--- src/rtl/uart_tx_arbiter.sv ---
`default_nettype none
// ============================================================================
// Module      : uart_tx_arbiter
// Description : Round-robin sharing of a single UART transmitter among NumReq
//               byte-stream requesters. The arbiter accepts one byte per grant,
//               latches it, pulses tx_start_o and waits for tx_done_i. It then
//               rotates priority to the requester after the one just served.
// Option      : UART_TX_ARB_LOCK_EN - message lock. While a requester's message
//               is incomplete (its last byte has not been sent), the arbiter
//               serves only that requester.
// Revision    : 1.0 - initial release
// ============================================================================
module uart_tx_arbiter #(
    parameter int NumReq    = 2,
    parameter int DataWidth = 8
) (
    input  logic                          clk_i,
    input  logic                          rst_i,
    input  logic [NumReq-1:0]             req_valid_i,
    input  logic [NumReq*DataWidth-1:0]   req_data_i,
    input  logic [NumReq-1:0]             req_last_i,
    output logic [NumReq-1:0]             req_ready_o,
    output logic                          tx_start_o,
    output logic [DataWidth-1:0]          tx_data_o,
    input  logic                          tx_busy_i,
    input  logic                          tx_done_i,
    output logic [NumReq-1:0]             grant_o,
    output logic                          busy_o
);

    localparam int PTR_W = (NumReq > 1) ? $clog2(NumReq) : 1;

    typedef enum logic [1:0] {
        ST_IDLE  = 2'd0,
        ST_ISSUE = 2'd1,
        ST_WAIT  = 2'd2
    } state_t;

    state_t             state;
    state_t             state_next;
    logic [PTR_W-1:0]   ptr;          // highest-priority requester
    logic [PTR_W-1:0]   owner;        // requester whose byte is in flight
    logic [PTR_W-1:0]   winner;       // combinational pick in Idle
    logic               found;
    logic               accept;
    logic [NumReq-1:0]  eligible;
    logic [DataWidth-1:0] win_data;
    logic [PTR_W-1:0]   ptr_on_done;

    // (base + k) mod NumReq; with a single requester this is always 0.
    function automatic logic [PTR_W-1:0] wrap_add(input logic [PTR_W-1:0] base,
                                                   input int k);
        int sum;
        sum = int'(base) + k;
        return PTR_W'(sum % NumReq);
    endfunction

    function automatic logic [NumReq-1:0] onehot(input logic [PTR_W-1:0] sel);
        logic [NumReq-1:0] oh;
        oh = '0;
        for (int i = 0; i < NumReq; i++) begin
            oh[i] = (sel == PTR_W'(i));
        end
        return oh;
    endfunction

`ifdef UART_TX_ARB_LOCK_EN
    logic lock;       // message in progress: only the owner may be served
    logic last_q;     // last flag of the byte in flight

    // While locked, only the owning requester competes.
    always_comb begin
        eligible = req_valid_i;
        if (lock) begin
            eligible = req_valid_i & onehot(owner);
        end
    end

    // An unfinished message keeps the pointer on its owner.
    always_comb begin
        ptr_on_done = last_q ? wrap_add(owner, 1) : owner;
    end

    // Lock bookkeeping: capture last on accept, update lock on completion.
    always_ff @(posedge clk_i or posedge rst_i) begin
        if (rst_i) begin
            lock   <= 1'b0;
            last_q <= 1'b0;
        end else begin
            if (state == ST_IDLE && accept) begin
                last_q <= |(req_last_i & onehot(winner));
            end
            if (state == ST_WAIT && tx_done_i) begin
                lock <= ~last_q;
            end
        end
    end
`else
    logic unused_last;
    assign unused_last = ^req_last_i;

    // Every requester competes for every byte.
    always_comb begin
        eligible = req_valid_i;
    end

    // After a byte completes, the next requester gets top priority.
    always_comb begin
        ptr_on_done = wrap_add(owner, 1);
    end
`endif

    // Scan ptr, ptr+1, ... (mod NumReq) for the first eligible requester.
    always_comb begin
        found  = 1'b0;
        winner = '0;
        for (int k = 0; k < NumReq; k++) begin
            if (!found && eligible[wrap_add(ptr, k)]) begin
                found  = 1'b1;
                winner = wrap_add(ptr, k);
            end
        end
    end

    // Select the winner's byte with constant slices.
    always_comb begin
        win_data = '0;
        for (int i = 0; i < NumReq; i++) begin
            if (winner == PTR_W'(i)) begin
                win_data = req_data_i[i*DataWidth +: DataWidth];
            end
        end
    end

    assign accept = found && !tx_busy_i;

    // State register.
    always_ff @(posedge clk_i or posedge rst_i) begin
        if (rst_i) begin
            state <= ST_IDLE;
        end else begin
            state <= state_next;
        end
    end

    // Next-state and output decode.
    always_comb begin
        state_next  = state;
        req_ready_o = '0;
        tx_start_o  = 1'b0;
        grant_o     = '0;
        busy_o      = 1'b0;
        case (state)
            ST_IDLE: begin
                if (accept) begin
                    req_ready_o = onehot(winner);
                    state_next  = ST_ISSUE;
                end
            end
            ST_ISSUE: begin
                tx_start_o = 1'b1;
                grant_o    = onehot(owner);
                busy_o     = 1'b1;
                state_next = ST_WAIT;
            end
            ST_WAIT: begin
                grant_o = onehot(owner);
                busy_o  = 1'b1;
                if (tx_done_i) begin
                    state_next = ST_IDLE;
                end
            end
            default: begin
                state_next = ST_IDLE;
            end
        endcase
    end

    // Datapath: latch byte and owner on accept, rotate pointer on completion.
    always_ff @(posedge clk_i or posedge rst_i) begin
        if (rst_i) begin
            ptr       <= '0;
            owner     <= '0;
            tx_data_o <= '0;
        end else begin
            if (state == ST_IDLE && accept) begin
                owner     <= winner;
                tx_data_o <= win_data;
            end
            if (state == ST_WAIT && tx_done_i) begin
                ptr <= ptr_on_done;
            end
        end
    end

endmodule
`default_nettype wire
--- config.mk ---
export PLATFORM = asap7
export DESIGN_NAME = uart_tx_arbiter
export DESIGN_NICKNAME = d
export VERILOG_FILES = /design/src/rtl/uart_tx_arbiter.sv
export SDC_FILE = /design/constraint.sdc
export NUM_CORES = 1
export LEC_CHECK = 0
export BUFFER_PORTS_ARGS = -buffer_cell BUFx2_ASAP7_75t_R
export CORE_MARGIN = 1.5
export CORE_UTILIZATION = 41
export CORNER = WC
export CTS_CLUSTER_SIZE = 20
export DETAILED_ROUTE_END_ITERATION = 10
export PLACE_DENSITY = 0.69
export SYNTH_ARGS = -nofsm -noshare
export SYNTH_HDL_FRONTEND = slang
export SYNTH_SLANG_ARGS = --single-unit
--- constraint.sdc ---
# times in ps, capacitances in fF
create_clock -name clk_i -period 460 [get_ports clk_i]
set_input_delay 46 -clock clk_i [delete_from_list [all_inputs] [get_ports clk_i]]
set_output_delay 46 -clock clk_i [all_outputs]
set_load 1 [all_outputs]
--- asap7_excerpts/config.mk ---
# From asap7/config.mk (excerpt)
# The design's config.mk overrides what is set with ?=.
export DONT_USE_CELLS          = *x1p*_ASAP7* *xp*_ASAP7*
export DONT_USE_CELLS          += SDF* ICG*
export IO_PLACER_H             ?= M4
export IO_PLACER_V             ?= M5
export MIN_ROUTING_LAYER       ?= M2
export MIN_CLK_ROUTING_LAYER   ?= M4
export MAX_ROUTING_LAYER       ?= M7
--- asap7_excerpts/tech.lef ---
# From asap7/lef/asap7_tech_1x_201209.lef (excerpt)
LAYER M2
  TYPE ROUTING ;
  DIRECTION HORIZONTAL ;
  WIDTH 0.018 ;
  PITCH 0.045 0.036 ;
END M2
LAYER M3
  TYPE ROUTING ;
  DIRECTION VERTICAL ;
  PITCH 0.036 ;
  WIDTH 0.018 ;
END M3
LAYER M4
  TYPE ROUTING ;
  DIRECTION HORIZONTAL ;
  PITCH 0.048 ;
  WIDTH 0.024 ;
END M4
LAYER M5
  TYPE ROUTING ;
  DIRECTION VERTICAL ;
  PITCH 0.048 ;
  WIDTH 0.024 ;
END M5
LAYER M6
  TYPE ROUTING ;
  DIRECTION HORIZONTAL ;
  PITCH 0.064 ;
  WIDTH 0.032 ;
END M6
LAYER M7
  TYPE ROUTING ;
  DIRECTION VERTICAL ;
  PITCH 0.064 ;
  WIDTH 0.032 ;
  TYPE ROUTING ;
  DIRECTION VERTICAL ;
END M7
# From asap7/lef/asap7sc7p5t_28_R_1x_220121a.lef (excerpt)
SITE asap7sc7p5t
  CLASS CORE ;
  SIZE 0.054 BY 0.270 ;
END asap7sc7p5t
--- asap7_excerpts/setRC.tcl ---
# From asap7/setRC.tcl (excerpt)
# Resistance in kohm and capacitance in fF, per um of wire. Final timing uses extracted values instead.
set_layer_rc -layer M2 -resistance 4.62311E-02 -capacitance 1.84542E-01
set_layer_rc -layer M3 -resistance 3.63251E-02 -capacitance 1.53955E-01
set_layer_rc -layer M4 -resistance 2.03083E-02 -capacitance 1.89434E-01
set_layer_rc -layer M5 -resistance 1.93005E-02 -capacitance 1.71593E-01
set_layer_rc -layer M6 -resistance 1.18619E-02 -capacitance 1.76146E-01
set_layer_rc -layer M7 -resistance 1.25311E-02 -capacitance 1.47030E-01
set_wire_rc -signal -resistance 3.23151E-02 -capacitance 1.73323E-01
set_wire_rc -clock -resistance 5.13971E-02 -capacitance 1.44549E-01
--- asap7_excerpts/cells.lib ---
/* Parts of the Liberty data used for synthesis and timing (excerpt, values as in the source). It
   holds, for a selection of cell families, the type with the most instances after synthesis. It
   also covers part of the worst setup path after layout. Some of that path's arcs have their delay
   table, with only the index points near the path's slews and loads. Of an arc's conditions, only
   those that set its delay on the path are kept. Units and nominal conditions, the same in each
   file, are given once. Everything else is left out. */
/* asap7/lib/NLDM/asap7sc7p5t_AO_RVT_SS_nldm_211120.lib.gz */
library (asap7sc7p5t_AO_RVT_SS_nldm_211120) {
  delay_model : table_lookup;
  capacitive_load_unit (1,ff);
  leakage_power_unit : "1pW";
  time_unit : "1ps";
  voltage_unit : "1V";
  nom_temperature : 100;
  nom_voltage : 0.63;
  operating_conditions (PVT_0P63V_100C) {
    process : 1;
    temperature : 100;
    voltage : 0.63;
  }
  lu_table_template (delay_template_7x7_x1) {
    variable_1 : input_net_transition;
    variable_2 : total_output_net_capacitance;
  }
  cell (AO31x2_ASAP7_75t_R) {
    area : 0.23328;
    leakage_power () {
      value : 2994.63;
    }
    pin (Y) {
      direction : output;
      function : "(A1 * A2 * A3) + (B)";
    }
    pin (A1) {
      direction : input;
      capacitance : 1.02485;
      rise_capacitance : 1.01623;
      fall_capacitance : 1.02485;
    }
    pin (A2) {
      direction : input;
      capacitance : 0.952211;
      rise_capacitance : 0.952211;
      fall_capacitance : 0.949866;
    }
    pin (A3) {
      direction : input;
      capacitance : 0.942882;
      rise_capacitance : 0.942882;
      fall_capacitance : 0.938257;
    }
    pin (B) {
      direction : input;
      capacitance : 0.85922;
      rise_capacitance : 0.85922;
      fall_capacitance : 0.8588;
    }
  }
  cell (AOI21x1_ASAP7_75t_R) {
    area : 0.11664;
    pin (Y) {
      direction : output;
      function : "(!A1 * !B) + (!A2 * !B)";
      timing () {
        related_pin : "B";
        timing_sense : negative_unate;
        timing_type : combinational;
        when : "(A1 * !A2)";
        cell_fall (delay_template_7x7_x1) {
          index_1 ("80, 160");
          index_2 ("0.36, 0.72, 1.44");
          values ( \
            "22.3744, 25.931, 31.9735", \
            "30.7902, 35.6054, 43.9406" \
          );
        }
      }
    }
    pin (A1) {
      direction : input;
      capacitance : 1.02945;
      rise_capacitance : 1.02081;
      fall_capacitance : 1.02945;
    }
    pin (A2) {
      direction : input;
      capacitance : 0.885352;
      rise_capacitance : 0.885352;
      fall_capacitance : 0.883103;
    }
    pin (B) {
      direction : input;
      capacitance : 1.06635;
      rise_capacitance : 1.06635;
      fall_capacitance : 1.06424;
    }
  }
}
/* asap7/lib/NLDM/asap7sc7p5t_INVBUF_RVT_SS_nldm_220122.lib.gz */
library (asap7sc7p5t_INVBUF_RVT_SS_nldm_211120) {
  lu_table_template (delay_template_7x7_x1) {
    variable_1 : input_net_transition;
    variable_2 : total_output_net_capacitance;
  }
  cell (BUFx2_ASAP7_75t_R) {
    area : 0.0729;
    pin (Y) {
      direction : output;
      function : "A";
      timing () {
        related_pin : "A";
        timing_sense : positive_unate;
        timing_type : combinational;
        cell_fall (delay_template_7x7_x1) {
          index_1 ("20, 40");
          index_2 ("1.44, 2.88, 5.76");
          values ( \
            "32.9584, 37.607, 45.5072", \
            "39.9892, 44.6455, 52.5143" \
          );
        }
      }
    }
    pin (A) {
      direction : input;
      capacitance : 0.5065;
      rise_capacitance : 0.5065;
      fall_capacitance : 0.506375;
    }
  }
  cell (INVx1_ASAP7_75t_R) {
    area : 0.04374;
    leakage_power () {
      value : 707.158;
    }
    pin (Y) {
      direction : output;
      function : "!A";
    }
    pin (A) {
      direction : input;
      capacitance : 0.578766;
      rise_capacitance : 0.578766;
      fall_capacitance : 0.578112;
    }
  }
}
/* asap7/lib/NLDM/asap7sc7p5t_OA_RVT_SS_nldm_211120.lib.gz */
library (asap7sc7p5t_OA_RVT_SS_nldm_211120) {
  cell (OA31x2_ASAP7_75t_R) {
    area : 0.2187;
    leakage_power () {
      value : 2575.97;
    }
    pin (Y) {
      direction : output;
      function : "(A1 * B1) + (A2 * B1) + (A3 * B1)";
    }
    pin (A1) {
      direction : input;
      capacitance : 0.82115;
      rise_capacitance : 0.811199;
      fall_capacitance : 0.82115;
    }
    pin (A2) {
      direction : input;
      capacitance : 0.825409;
      rise_capacitance : 0.817764;
      fall_capacitance : 0.825409;
    }
    pin (A3) {
      direction : input;
      capacitance : 1.00409;
      rise_capacitance : 1.00409;
      fall_capacitance : 1.00095;
    }
    pin (B1) {
      direction : input;
      capacitance : 0.466158;
      rise_capacitance : 0.466158;
      fall_capacitance : 0.460457;
    }
  }
}
/* asap7/lib/NLDM/asap7sc7p5t_SEQ_RVT_SS_nldm_220123.lib */
library (asap7sc7p5t_SEQ_RVT_SS_nldm_220123) {
  lu_table_template (delay_template_7x7) {
    variable_1 : input_net_transition;
    variable_2 : total_output_net_capacitance;
  }
  cell (DFFASRHQNx1_ASAP7_75t_R) {
    area : 0.37908;
    leakage_power () {
      value : 4004.39;
    }
    pin (QN) {
      direction : output;
      function : "IQN";
      timing () {
        related_pin : "CLK";
        timing_sense : non_unate;
        timing_type : rising_edge;
        cell_fall (delay_template_7x7) {
          index_1 ("20, 40, 80");
          index_2 ("1.44, 2.88, 5.76");
          values ( \
            "95.2297, 109.433, 129.978", \
            "102.134, 116.347, 136.878", \
            "113.186, 127.4, 147.952" \
          );
        }
      }
    }
    pin (CLK) {
      direction : input;
      capacitance : 0.433982;
      rise_capacitance : 0.433982;
      fall_capacitance : 0.433396;
    }
    pin (D) {
      direction : input;
      capacitance : 0.527811;
      rise_capacitance : 0.527811;
      fall_capacitance : 0.521693;
    }
    pin (RESETN) {
      direction : input;
      capacitance : 0.704025;
      rise_capacitance : 0.704025;
      fall_capacitance : 0.701066;
    }
    pin (SETN) {
      direction : input;
      capacitance : 1.02641;
      rise_capacitance : 1.02641;
      fall_capacitance : 1.0259;
    }
    ff (IQN,IQNN) {
      clear : "!SETN";
      clocked_on : "CLK";
      next_state : "!D";
      preset : "!RESETN";
    }
  }
}
/* asap7/lib/NLDM/asap7sc7p5t_SIMPLE_RVT_SS_nldm_211120.lib.gz */
library (asap7sc7p5t_SIMPLE_RVT_SS_nldm_211120) {
  lu_table_template (delay_template_7x7_x1) {
    variable_1 : input_net_transition;
    variable_2 : total_output_net_capacitance;
  }
  cell (AND2x2_ASAP7_75t_R) {
    area : 0.08748;
    pin (Y) {
      direction : output;
      function : "(A * B)";
      timing () {
        related_pin : "A";
        timing_sense : positive_unate;
        timing_type : combinational;
        cell_fall (delay_template_7x7_x1) {
          index_1 ("40, 80");
          index_2 ("5.76, 11.52, 23.04, 46.08");
          values ( \
            "55.0957, 69.66, 97.8873, 153.835", \
            "67.629, 82.23, 110.448, 166.352" \
          );
        }
      }
    }
    pin (A) {
      direction : input;
      capacitance : 0.447496;
      rise_capacitance : 0.447496;
      fall_capacitance : 0.437154;
    }
    pin (B) {
      direction : input;
      capacitance : 0.490388;
      rise_capacitance : 0.489888;
      fall_capacitance : 0.490388;
    }
  }
  cell (AND3x1_ASAP7_75t_R) {
    area : 0.08748;
    leakage_power () {
      value : 1507.8;
    }
    pin (Y) {
      direction : output;
      function : "(A * B * C)";
    }
    pin (A) {
      direction : input;
      capacitance : 0.548668;
      rise_capacitance : 0.547046;
      fall_capacitance : 0.548668;
    }
    pin (B) {
      direction : input;
      capacitance : 0.511133;
      rise_capacitance : 0.511133;
      fall_capacitance : 0.501984;
    }
    pin (C) {
      direction : input;
      capacitance : 0.510343;
      rise_capacitance : 0.510343;
      fall_capacitance : 0.499426;
    }
  }
  cell (NAND3x2_ASAP7_75t_R) {
    area : 0.2916;
    pin (Y) {
      direction : output;
      function : "(!A) + (!B) + (!C)";
      timing () {
        related_pin : "B";
        timing_sense : negative_unate;
        timing_type : combinational;
        cell_rise (delay_template_7x7_x1) {
          index_1 ("40, 80");
          index_2 ("5.76, 11.52, 23.04");
          values ( \
            "44.7999, 63.8473, 100.914", \
            "59.6118, 78.7595, 115.672" \
          );
        }
      }
    }
    pin (A) {
      direction : input;
      capacitance : 2.46724;
      rise_capacitance : 2.46419;
      fall_capacitance : 2.46724;
    }
    pin (B) {
      direction : input;
      capacitance : 2.40927;
      rise_capacitance : 2.40927;
      fall_capacitance : 2.32231;
    }
    pin (C) {
      direction : input;
      capacitance : 2.20627;
      rise_capacitance : 2.20627;
      fall_capacitance : 2.10353;
    }
  }
}
== Yosys cells after proc, flatten, opt, wreduce, memory -nomap -nowiden ==
Index checks and enable logic that the tools add are counted.

* Reductions and logical operators: 9
* Order comparisons: 2
* Bitwise logic cells: 2
* Add/subtract/negate cells: 2
* Multiplexer cells: 17
* Eq/ne operators: 4

{| class="wikitable"
|+ Operator list
! cell !! count
|-
| 1-bit 2-to-1 mux || 10
|-
| 2-bit 2-to-1 mux || 5
|-
| 8-bit 2-to-1 mux || 1
|-
| 2-bit case mux with 3 select lines || 1
|-
| 1-bit logical AND || 4
|-
| 1-bit by 2-bit < comparator with 1-bit output, second input constant || 2
|-
| 2-bit != test, second input constant || 2
|-
| 1-bit adder, second input constant || 2
|-
| 2-bit by 1-bit == test with 1-bit output, second input constant || 1
|-
| 2-bit == test, second input constant || 1
|-
| 1-bit logical NOT || 2
|-
| 2-bit logical NOT || 1
|-
| 1-bit NOT || 2
|-
| 2-bit AND reduction || 1
|-
| 2-bit OR reduction || 1
|}

* Register bits after elaboration: 12

== Logic depth before layout (Yosys ltp) ==
* Depth in word-level cells: 9
* Mapped depth: 5
* Depth with buffers taken out: 3

== Worst setup path after synthesis ==
Ideal clock, no wire load.

* Path kind: register -> register
* Start point: register state[1]
* End point: register tx_data_o[1]
* Arrival time: 288.3 ps
* Setup time: 34.6 ps
* Path slack: 137.1 ps
* Cell stages (with the launch flop): 6
* Path buffers: 2
* Cells stage by stage: DFFASRHQNx1 AND2x2 BUFx6f NAND3x2 BUFx12f OA31x2

* Cells in the longest elaborated chain, start to end: 2

{| class="wikitable"
|+ RTL lines
! what !! RTL line !! text
|-
| start, declared || 39 || <nowiki>state_t state;</nowiki>
|-
| start signal, assigned || 142 || <nowiki>state <= state_next;</nowiki>
|-
| 2-bit logical NOT || 186 || <nowiki>if (state == ST_IDLE && accept) begin</nowiki>
|-
| 1-bit logical AND || 186 ||
|-
| end signal, assigned || 188 || <nowiki>tx_data_o <= win_data;</nowiki>
|-
| end, declared || 24 || <nowiki>output logic [DataWidth-1:0] tx_data_o,</nowiki>
|}

No other way between the ends.
A chain may end at the register's enable or synchronous reset.

== Worst setup path in the final report ==
* Start point: register state[1]
* End point: output port req_ready_o[0]

* Cells in the longest elaborated chain, start to end: 2

{| class="wikitable"
|+ RTL lines
! what !! RTL line !! text
|-
| 2-bit logical NOT || 153 || <nowiki>case (state)</nowiki>
|-
| 2-bit 2-to-1 mux || 153 ||
|-
| end, declared || 22 || <nowiki>output logic [NumReq-1:0] req_ready_o,</nowiki>
|}

No other way between the ends.

== Cells and area after synthesis, for the excerpt's cell types ==
{| class="wikitable"
|+ Instances and area
! cell !! count !! area of all instances (µm²)
|-
| INVx1 || 15 || 0.656
|-
| DFFASRHQNx1 || 12 || 4.549
|-
| AND3x1 || 9 || 0.787
|-
| AO31x2 || 8 || 1.866
|-
| OA31x2 || 8 || 1.750
|-
| AND2x2 || 5 || 0.437
|-
| AOI21x1 || 2 || 0.233
|-
| NAND3x2 || 1 || 0.292
|-
| BUFx2 || 1 || 0.073
|-
| types not in the excerpt (12) || 21 || 2.304
|-
| total || 82 || 12.947
|}

== Slew, load and delay along the final worst setup path ==
Extracted parasitics: loads include the wires, and delays are computed at the effective capacitance, not at the whole load.

* Path kind: register -> output
* Clock arrival at the launching flip-flop: 58.6 ps

{| class="wikitable"
|+ Arc by arc
! cell !! pins !! transitions !! input wire delay (ps) !! input transition (ps) !! fanout !! load (fF) !! cell delay (ps) !! arrival at the output (ps)
|-
| DFFASRHQNx1 || CLK to QN || rise to fall || 0.0 || 32.5 || 5 || 3.29 || 116.6 || 175.2
|-
| AND2x2 || A to Y || fall to fall || 0.2 || 64.8 || 10 || 11.75 || 77.2 || 252.6
|-
| NAND3x2 || B to Y || fall to rise || 1.2 || 69.7 || 11 || 10.50 || 71.2 || 325.0
|-
| AOI21x1 || B to Y || rise to fall || 0.4 || 101.4 || 1 || 0.58 || 27.0 || 352.3
|-
| BUFx2 || A to Y || fall to fall || 0.0 || 30.3 || 1 || 1.22 || 35.8 || 388.2
|}

* Arrival time: 388.3 ps
* Required time: 414.0 ps
* Path slack: 25.7 ps

==> metrics.log <==
INFO  metric grtUsageTotal = 0.0444
INFO  metric synth_area_leaders = DFFASRHQNx1_ASAP7_75t_R, AO31x2_ASAP7_75t_R, OA31x2_ASAP7_75t_R
INFO  metric avgViaCountPerCell = between 5 and 6
INFO  metric cp.buffers_inverters = 1
INFO  metric max-cap-violations = 0
INFO  metric synthToLayoutAreaGrowth = 29.3%
INFO  metric initial_utilization = 0.431
INFO  metric worst_ep_arrival_time = 388 ps
INFO  metric gr_util_m4 = 0.0118
INFO  metric ys_warn_count = 1
INFO  metric crit-reg2reg-capture = tx_data_o[7]
INFO  metric outcome = finished, final reports clean
INFO  metric cts_max_level = 1
INFO  metric postCtsResizedCells = 0
INFO  metric totalWireLength = between 200 and 300 um
INFO  metric gp_routability_congestion = around 0.46
INFO  metric dp.final_hpwl = about 230 um
INFO  metric slew_violations = 0
INFO  metric detail_route.iter0.violations = 17
INFO  metric fp.dieArea = 74.3 um2
INFO  metric chipWidth = about 8.6 um
INFO  metric worstSetupStartpoint = state[1]
INFO  metric fin_crit_sh = 0.944
INFO  metric final_layout_size_suffix_gt1_frac = 0.583
INFO  metric grt_start_max_net_pins = 13
INFO  metric synth.ff_latch_count = 12
INFO  metric synth_commonest_cells = INVx1_ASAP7_75t_R, DFFASRHQNx1_ASAP7_75t_R, AND3x1_ASAP7_75t_R
INFO  metric power_density = around 7500 nW/um2
INFO  metric fp.coreArea = 30.0 um2
INFO  metric number_of_nets_in_the_final_layout = approximately 150
INFO  metric numCtsBuffers = 3
INFO  metric worstRegToRegCells = 3
INFO  metric multiInputGateArea = roughly 7 um2
INFO  metric std_cell_rows = 20
INFO  metric n_antenna_cell = 0
INFO  metric syn-cell-area = 12.9 um2
INFO  metric worstSetupStartpointType = flip-flop
INFO  metric clk-insertion-delay-late = around 60 ps
INFO  metric max_stage_delay = around 120 ps
INFO  metric design_power_total = around 130 uW
INFO  metric routed-via-count = slightly above 900
INFO  metric drcViolationCount = 0
INFO  metric worstSetupEndpoint = req_ready_o[0]
INFO  metric worstSetupPathType = reg -> out
INFO  metric ant_nets = 0
INFO  metric synth.avg_cell_area = roughly 0.16 um2
INFO  metric fin_tns_setup = 0 ps
INFO  metric worstSetupEndpointType = primary output
INFO  metric clock_tree.root_cell = BUFx2_ASAP7_75t_R
INFO  metric grt_util_m2 = 0.0845
INFO  metric globalRoutem3Util = 0.0882
INFO  metric share_of_synthesized_area_occupied_by_flip_flops_and_latches = 0.351
INFO  metric relSlewSlack = 0.499
INFO  metric peak_ir_drop_on_the_vdd_network = between 3 and 4 mV
INFO  metric cellLeakagePower = 0.145 uW
INFO  metric num-fill-cells = 172
INFO  metric setup_repair_after_global_routing_missed_its_margin = false
INFO  metric timing.final.crit_period = roughly 430 ps
INFO  metric post_cts.repair.setup_buffers = 0
INFO  metric clk_pin_slew = 35 ps
INFO  metric cell_depth_of_the_worst_setup_path = 4
INFO  metric synth_cell_type_count = 21
INFO  metric reg2reg_setup_slack = approximately 100 ps
INFO  metric gr-total-overflow = 0
INFO  metric hold_violations = 0
INFO  metric critical_path_required = just over 400 ps
INFO  metric synth.most_common_cell = INVx1_ASAP7_75t_R
INFO  metric hp-class = in -> async
INFO  metric floorplan.die.height = between 8 and 9 um
INFO  metric layout.area.seq = 4.55 um2
INFO  metric critical_path_peak_fanout = 11
INFO  metric postCtsHoldBufs = 0
INFO  metric ys_dominant_reg_cell = DFFASRHQNx1_ASAP7_75t_R
INFO  metric grt_pass1_vias = roughly 900
INFO  metric global_routing_s_busiest_layer = M3
INFO  metric tritoncts_num_sinks = 12
INFO  metric placement.io_buffers = 35
INFO  metric worst_slew_pin_slew = ~160 ps
INFO  metric setup_viol = 0
INFO  metric critical_path.cell_chain = AND2x2, NAND3x2, AOI21x1, BUFx2
INFO  metric grt_pass1_wl = around 430 um
INFO  metric timing.critical_path.max_delay_family = simple AND/OR/NAND/NOR gates
INFO  metric synth_largest_type_area_fraction = 0.351
INFO  metric routedWlPerCell = 1.63 um
INFO  metric crit-reg2reg-launch = state[1]
INFO  metric post_synthesis_cell_count = 82
INFO  metric post-synth-top-area-cell = DFFASRHQNx1_ASAP7_75t_R
INFO  metric num_io_pins = 38
INFO  metric cts_buffer_depth = 2
INFO  metric fmaxAchievable = 2300 MHz
INFO  metric crit_path_top_delay_cell = DFFASRHQNx1_ASAP7_75t_R
INFO  metric drt_pre_antenna_iters = 2
INFO  metric cts_tree = done
INFO  metric finClkSkew = between 4 and 5 ps
INFO  metric async_flop_share = 1.00
stage by stage:
step           hold WS [ps]  utilization  setup slack [ps]  instances  cell area [um2]
6_report               20.0        0.557              25.7        167             16.7
5_1_grt                23.1        0.557              12.1        167             16.7
4_1_cts                21.4        0.557              23.8        167             16.7
3_5_place_dp           94.1        0.550              96.9        164             16.5
3_3_place_gp           92.1        0.550              98.5        164             16.5
2_1_floorplan          56.7            -               137         93             13.4
worst min-delay path by stage:
stage	slack [ps]	end
floorplan	57	owner
global placement	92	ptr
detailed placement	94	ptr
CTS	21	owner
global route	23	ptr
finish	20	tx_data_o[6]
flip-flops by register name, summed over array words and instances (netlist names):
name       flops
ptr            1
owner          1
state          2
tx_data_o      8
cell families (layout without fill, tap and decap cells):
| family | after synthesis | count (layout) | synth area share |
|---|---|---|---|
| buffers and inverters | 20 | 54 | 0.104 |
| and+or+nand+nor | 21 | 21 | 0.161 |
| other | 1 | 12 | 0.00338 |
| DFF | 12 | 12 | 0.351 |
| xor gates and xnor gates | 1 | 1 | 0.0124 |
| AOI/OAI and AO/OA | 27 | 27 | 0.368 |
final cells by class:
type / count / share of cell area
Sequential cell: 12 / 0.272
Multi-Input combinational cell: 49 / 0.419
Timing Repair Buffer: 35 / 0.152
Tap cell: 40 / 0.0697
Tie cell: 12 / 0.0314
Clock buffer: 3 / 0.0131
Inverter: 16 / 0.0427
placed cells by master, fill, tap and decap left out, drive strengths merged, types with 2 or more instances in the layout:
cell       count
TIEHI         12
BUF           38
OR2            2
AND4           2
AOI21          2
AND2           5
DFFASRHQN     12
OA31           8
OA21           8
INV           16
AO31           8
AND3           9
power breakdown:
group | total, uW | internal (uW) | leakage (uW) | switching [uW]
Sequential | 44.3 | 39.3 | 0.0305 | 4.93
Combinational | 68.5 | 37.8 | 0.111 | 30.6
Clock | 12.9 | 5.24 | 0.00283 | 7.67
Total | 126 | 82.3 | 0.145 | 43.2
routing by layer:
| metal | wire length, um | up-vias | share of wire |
|---|---|---|---|
| M4 | 17 | 26 | 0.062 |
| M7 | 0 | - | 0 |
| M2 | 98 | 483 | 0.36 |
| M1 | - | 360 | - |
| M6 | 0 | 0 | 0 |
| M5 | 28 | 0 | 0.10 |
| M3 | 128 | 60 | 0.47 |
No activity file was read; power rests on OpenSTA's default activity.
